--- src/rtl/regfile_wb_port.sv ---
// 32 x 32 MIPS register file with write-back port, two combinational read ports
// and a pending-write scoreboard. Define REGFILE_WB_BYPASS_EN for write-through forwarding.
module regfile_wb_port #(
    parameter int DATA_W = 32,
    parameter int ADDR_W = 5
) (
    input  logic              clk,
    input  logic              rst_n,
    input  logic              wr_en,
    input  logic [ADDR_W-1:0] wr_addr,
    input  logic [DATA_W-1:0] wr_data,
    input  logic [ADDR_W-1:0] rd_addr_a,
    output logic [DATA_W-1:0] rd_data_a,
    input  logic [ADDR_W-1:0] rd_addr_b,
    output logic [DATA_W-1:0] rd_data_b,
    input  logic              rsv_en,
    input  logic [ADDR_W-1:0] rsv_addr,
    output logic              busy_a,
    output logic              busy_b,
    output logic [ADDR_W:0]   pending_cnt
);
    localparam int NREGS = 2**ADDR_W;

    logic [DATA_W-1:0] regs_reg [NREGS];
    logic [NREGS-1:0]  sb_reg;
    logic [NREGS-1:0]  sb_next;
    logic [ADDR_W:0]   cnt_reg;
    logic [ADDR_W:0]   cnt_next;
    logic [NREGS-1:0]  wr_dec;
    logic [NREGS-1:0]  rsv_dec;

    // Register 0 never decodes, so it can be neither written nor reserved.
    assign wr_dec[0]  = 1'b0;
    assign rsv_dec[0] = 1'b0;
    assign sb_next[0] = 1'b0;

    generate
        for (genvar gi = 1; gi < NREGS; gi++) begin : g_dec
            assign wr_dec[gi]  = wr_en  && (wr_addr  == ADDR_W'(gi));
            assign rsv_dec[gi] = rsv_en && (rsv_addr == ADDR_W'(gi));
            // A same-edge reservation outranks the write-back clear.
            assign sb_next[gi] = rsv_dec[gi] | (sb_reg[gi] & ~wr_dec[gi]);
        end
    endgenerate

    always_comb begin
        cnt_next = '0;
        for (int i = 0; i < NREGS; i++) begin
            cnt_next = cnt_next + {{ADDR_W{1'b0}}, sb_next[i]};
        end
    end

    always_ff @(posedge clk or negedge rst_n) begin
        if (!rst_n) begin
            for (int i = 0; i < NREGS; i++) begin
                regs_reg[i] <= '0;
            end
            sb_reg  <= '0;
            cnt_reg <= '0;
        end else begin
            for (int i = 1; i < NREGS; i++) begin
                if (wr_dec[i]) begin
                    regs_reg[i] <= wr_data;
                end
            end
            sb_reg  <= sb_next;
            cnt_reg <= cnt_next;
        end
    end

    assign pending_cnt = cnt_reg;

`ifdef REGFILE_WB_BYPASS_EN
    logic fwd_a;
    logic fwd_b;

    assign fwd_a = wr_en && (wr_addr != '0) && (wr_addr == rd_addr_a);
    assign fwd_b = wr_en && (wr_addr != '0) && (wr_addr == rd_addr_b);

    assign rd_data_a = fwd_a ? wr_data : regs_reg[rd_addr_a];
    assign rd_data_b = fwd_b ? wr_data : regs_reg[rd_addr_b];

    // A forwarded register is only still busy if a newer instruction reserves it now.
    assign busy_a = fwd_a ? (rsv_en && (rsv_addr == rd_addr_a)) : sb_reg[rd_addr_a];
    assign busy_b = fwd_b ? (rsv_en && (rsv_addr == rd_addr_b)) : sb_reg[rd_addr_b];
`else
    assign rd_data_a = regs_reg[rd_addr_a];
    assign rd_data_b = regs_reg[rd_addr_b];
    assign busy_a    = sb_reg[rd_addr_a];
    assign busy_b    = sb_reg[rd_addr_b];
`endif

endmodule

--- config.mk ---
export PLATFORM = asap7
export DESIGN_NAME = regfile_wb_port
export DESIGN_NICKNAME = d
export VERILOG_FILES = /design/src/rtl/regfile_wb_port.sv
export SDC_FILE = /design/constraint.sdc
export NUM_CORES = 2
export LEC_CHECK = 0
export ABC_CLOCK_PERIOD_IN_PS = 4300
export BUFFER_PORTS_ARGS = -buffer_cell BUFx4_ASAP7_75t_R
export CAP_MARGIN = 15
export CORE_MARGIN = 1
export CORE_UTILIZATION = 44
export CORNER = WC
export DETAILED_ROUTE_END_ITERATION = 8
export PLACE_DENSITY = 0.67
export SLEW_MARGIN = 20
export SYNTH_ARGS = -nofsm -noshare
export SYNTH_HDL_FRONTEND = slang
export SYNTH_SLANG_ARGS = --single-unit
--- constraint.sdc ---
# times in ps, capacitances in fF
create_clock -name clk -period 4300 [get_ports clk]
set_input_delay 860 -clock clk [delete_from_list [all_inputs] [get_ports clk]]
set_output_delay 860 -clock clk [all_outputs]
set_load 2 [all_outputs]
# ---- Yosys cells after proc, flatten, opt, wreduce, memory -nomap -nowiden
# Cells that the tools add are included.
dict set report totals {
  wordCells 296
  register_bits 1029
  input_bits 56
  output_inout_bits 72
}
dict set report op_classes {
  order_cmp 4
  reduce_logical 62
  bitwise 95
  eq_ne 62
  n_mux 10
  n_addsub 30
}
# operator count
set ops {}
lappend ops {{32-bit binary-select mux with 5-bit select} 2}
lappend ops {{5-bit equality test, second input constant} 32}
lappend ops {{6-bit by 1-bit adder with 6-bit output} 25}
lappend ops {{32-bit two-way mux} 4}
lappend ops {{5-bit by 4-bit equality test with 1-bit output, second input constant} 16}
lappend ops {{1-bit logical AND} 62}
lappend ops {{5-bit by 3-bit equality test with 1-bit output, second input constant} 8}
lappend ops {{1-bit bitwise AND} 31}
lappend ops {{1-bit inverter} 31}
lappend ops {{1-bit OR} 31}
lappend ops {{5-bit by 2-bit equality test with 1-bit output, second input constant} 4}
lappend ops {{6-bit >= comparator, second input constant} 2}
lappend ops {{5-bit by 6-bit less-than comparator with 1-bit output, second input constant} 2}
lappend ops {{5-bit inverter with 6-bit output} 2}
lappend ops {{1-bit binary-select mux with 5-bit select} 2}
lappend ops {{5-bit by 1-bit equality test with 1-bit output, second input constant} 2}
lappend ops {{5-bit by 1-bit adder with 6-bit output} 1}
lappend ops {{4-bit by 1-bit adder with 5-bit output} 1}
lappend ops {{3-bit by 1-bit adder with 4-bit output} 1}
lappend ops {{2-bit by 1-bit adder with 3-bit output} 1}
lappend ops {{1-bit by 1-bit adder with 2-bit output} 1}
lappend ops {{1-bit two-way mux} 2}

# ---- Logic depth before layout (Yosys ltp)
dict set report logic_depth {
  word_depth 35
  depth_mapped 25
  depth_no_buf 23
}

# ---- Worst setup path before layout
# No wires, ideal clock.
dict set report synth_timing {
  kind {input port to output port}
  start {input port rd_addr_a[1]}
  end {output port rd_data_a[0]}
  path_buffers 3
  cell_stages 7
  t_arrival_ps 1157.0
  required_ps 3440.0
  slack_ps 2283.0
  cell_sequence {BUFx3 AND2x2 BUFx3 BUFx2 OA211x2 OR4x1 AO31x2}
}
dict set report synth_between {
  elab_chain_cells 4
}
# item line_no
set synth_rtl {}
lappend synth_rtl {{start: declaration} 12} ;# input logic [ADDR_W-1:0] rd_addr_a,
lappend synth_rtl {{5-bit inverter with 6-bit output (implied by the code)} 87} ;# assign rd_data_a = regs_reg[rd_addr_a];
lappend synth_rtl {{32-bit binary-select mux with 5-bit select} 87}
lappend synth_rtl {{32-bit two-way mux (implied by the code) (2 in a row)} 87}
lappend synth_rtl {{end: declaration} 13} ;# output logic [DATA_W-1:0] rd_data_a,
# Every way passes these cells. The select of a mux whose other input is x is not followed.

# ---- Worst setup path after layout
dict set report layout_timing {
  start {input port rd_addr_b[0]}
  end {output port rd_data_b[18]}
}
dict set report layout_between {
  elab_chain_cells 4
}
# item line_no
set layout_rtl {}
lappend layout_rtl {{start: declaration} 14} ;# input logic [ADDR_W-1:0] rd_addr_b,
lappend layout_rtl {{5-bit inverter with 6-bit output (implied by the code)} 88} ;# assign rd_data_b = regs_reg[rd_addr_b];
lappend layout_rtl {{32-bit binary-select mux with 5-bit select} 88}
lappend layout_rtl {{32-bit two-way mux (implied by the code) (2 in a row)} 88}
lappend layout_rtl {{end: declaration} 15} ;# output logic [DATA_W-1:0] rd_data_b,
# Every way passes these cells. The select of a mux whose other input is x is not followed.

==> run metrics <==
Ports 128; max reg flops 992; register bit total from synthesis 1,028; Max-Cap Viols 0; Switching Power 284 uW; Tightest Pin Transition 291 ps; Initial Utilization 44.2%; Port Buf Inserts 126; # clock sinks 1,028; number of CTS-inserted buffers 60; PD cells 835 nW/um2; Area Growth Syn to Fin 6.86%; Post-CTS Resized 0; Pre-Repair DR Iteration Count 5; crit path kind input pin to output port; Slowest-stage cell, CP BUFx2; Worst Skew 8.63 ps; total grt overflow 0; via count 73,489; fin crit share 61.1%; Mapped Cells 7,113; Setup Fix Bufs, Post-CTS 0; crit end category output port; leakage 8960 nW; Reg power frac 38.7%; Core Area 2190 um2; Critical Path Start rd_addr_b[0]; Die H 48.9 um; First DRT Iteration DRCs 2,109; HP Class flip-flop to flip-flop; Tmin final 2627 ps; FF-to-FF setup slack 3185 ps; switch share 32.9%; Fin. Hold Viols 0; drt via density 8.89; Row Count 173; Total Neg Setup Slack 0 ps; Netlist Area Pre-Place 967 um2; RSZ-0062 raised after global routing no; Combinational Power Share 36.8%; Total GRT Usage 13.7%; Routed WL 28.1 mm; Synth cell types 35; clock latency on the worst-skew pair 139 ps; Die Area 2390 um2; worst r2r path cells 19; most frequent cells in the layout AO21x1, DFFASRHQNx1, TIEHIx1; largest net degree at the start of global routing 98; most common cell after layout, fill and taps aside AO21x1; crit-path cells BUFx12 > BUFx3 > BUFx6f > BUFx2 > BUFx3 > NAND2x1 > OA211x2 > OA21x2 > OR4x1 > AO31x2 > BUFx4; most common flop cell mapped by yosys DFFASRHQNx1; Critical Path AT 1767 ps; DRC Markers 0; status completed; crit-path max FO 69; total power draw 863 uW; Crit path top cell by count BUFx3; Final HPWL DP 16.3 mm; average cell area after synthesis 0.136 um2; TritonCTS clock tree done; CP Data Required Time 3440 ps; layout cell share with drive strength beyond 1 21.3%; Avg WL per Cell 3.40 um; endpoints failing setup 0; Worst Hold Slack 91.9 ps; RR Startpoint sb_reg[4]$_DFF_PN0_; Die X 48.9 um; Async S/R FF share, synth 100%; first-pass GRT wire length 40.1 mm; Slew HR 8.94%; worst reg2reg endpoint pending_cnt[3]$_DFF_PN0_; H-tree Lvls 2; diode count 0; fraction of power consumed by the clock network 24.5%; highest clock rate 381 MHz; global placement routability congestion 0.593; Clock Path Buffers 3; CP endpoint rd_data_b[18]; post-cts hold buffer count 0; peak supply drop 1.31 mV; register area share after synthesis 40.3%; crit start category input pin; CTS root buffer BUFx16f; final antenna-violating net count 0; CP max stage delay 148 ps; fin nets 7,863; Internal 570 uW; YS warnings 1; vias in the first global route 63,068; Max Slew Vio Count 0; Worst-path clk slew 21 ps
[metrics by stage]
step	cell area (um2)	std cells	worst slack [ps]	util [%]
final	1030	8264	1673	47.2
after global routing	1030	8264	1653	47.2
after CTS	1020	8227	1704	46.8
after detailed placement	991	8117	1706	45.3
after global placement	990	8111	1708	45.3
after floorplan	1010	8140	2283	-
[synthesized netlist by cell type (24+ instances only)]
library cell     n  area share (%)
DFFASRHQNx1   1028              40
OA221x2         66             1.6
AO21x1        1189              11
AOI211x1        66             1.2
OA21x2         135             1.4
BUFx12f         24            0.65
AND2x2         156             1.4
FAx1            24            0.51
BUFx4f          26            0.31
OAI22x1         28            0.42
NAND2x1        804             7.3
AND3x1         142             1.3
AO31x2          66             1.6
BUFx2          515             3.9
AOI221x1        66             1.4
OA211x2        792             9.6
OR4x1          132             1.4
OAI21x1        132             1.6
BUFx3          146             1.3
NOR2x1         995             9.0
INVx1          517             2.3
[cell families after synthesis]
| logic type | Yosys count | share of synthesized area (%) |
|---|---|---|
| AOI/OAI and AO/OA | 2543 | 29.6 |
| and+or+nand+nor | 2253 | 20.6 |
| buffers and inverters | 1255 | 8.87 |
| DFF | 1028 | 40.3 |
| adders and majority gates | 26 | 0.534 |
| xor gates and xnor gates | 6 | 0.0995 |
| other | 2 | 0.00905 |
[area by class of cell]
| cell class | instances | area [um2] |
|---|---|---|
| clock inverters | 22 | 2.33 |
| clock buffers | 88 | 30.5 |
| well taps | 433 | 12.6 |
| flip-flops and latches | 1028 | 390 |
| multi-input cells | 4828 | 491 |
| repair buffers | 314 | 38.4 |
| inverters | 522 | 23.3 |
| tie cells | 1029 | 45.0 |
| fillers | 10696 | 1150 |
[worst max-delay path, delay by kind of cell]
family / cells / cell delay, ps
simple gates: 2 / 87
compound gates: 3 / 142
buf+inv: 6 / 599
[worst min path at each step]
stage                    startpoint                   end  slack [ps]  depth (start not counted)
6_report       sb_reg[20]$_DFF_PN0_  sb_reg[20]$_DFF_PN0_          92                          1
5_1_grt        sb_reg[20]$_DFF_PN0_  sb_reg[20]$_DFF_PN0_          94                          1
4_1_cts        sb_reg[28]$_DFF_PN0_  sb_reg[28]$_DFF_PN0_          92                          1
3_5_place_dp   sb_reg[20]$_DFF_PN0_  sb_reg[20]$_DFF_PN0_          92                          1
3_3_place_gp   sb_reg[16]$_DFF_PN0_  sb_reg[16]$_DFF_PN0_          91                          1
2_1_floorplan  sb_reg[16]$_DFF_PN0_  sb_reg[16]$_DFF_PN0_          86                          1
[power by group through the flow]
stage	Clock, mW	Sequential (mW)	Combinational [mW]
6_report	0.212	0.334	0.317
5_1_grt	0.218	0.337	0.333
4_1_cts	0.211	0.333	0.314
3_5_place_dp	0	0.337	0.312
3_3_place_gp	0	0.336	0.309
2_1_floorplan	0	0.331	0.278
[layer usage]
layer  routed length (um)  part of all wire [%]  vias to the layer above  track usage [%]
M5                    574                   2.0                        8             1.81
M3                  13600                    48                     6528             27.9
M7                      1                0.0036                        -                0
M2                   9400                    33                    41926             33.3
M4                   4550                    16                      438             3.90
M1                      -                     -                    24585                -
M6                      5                 0.018                        4                0
No activity file was read; power rests on OpenSTA's default activity.
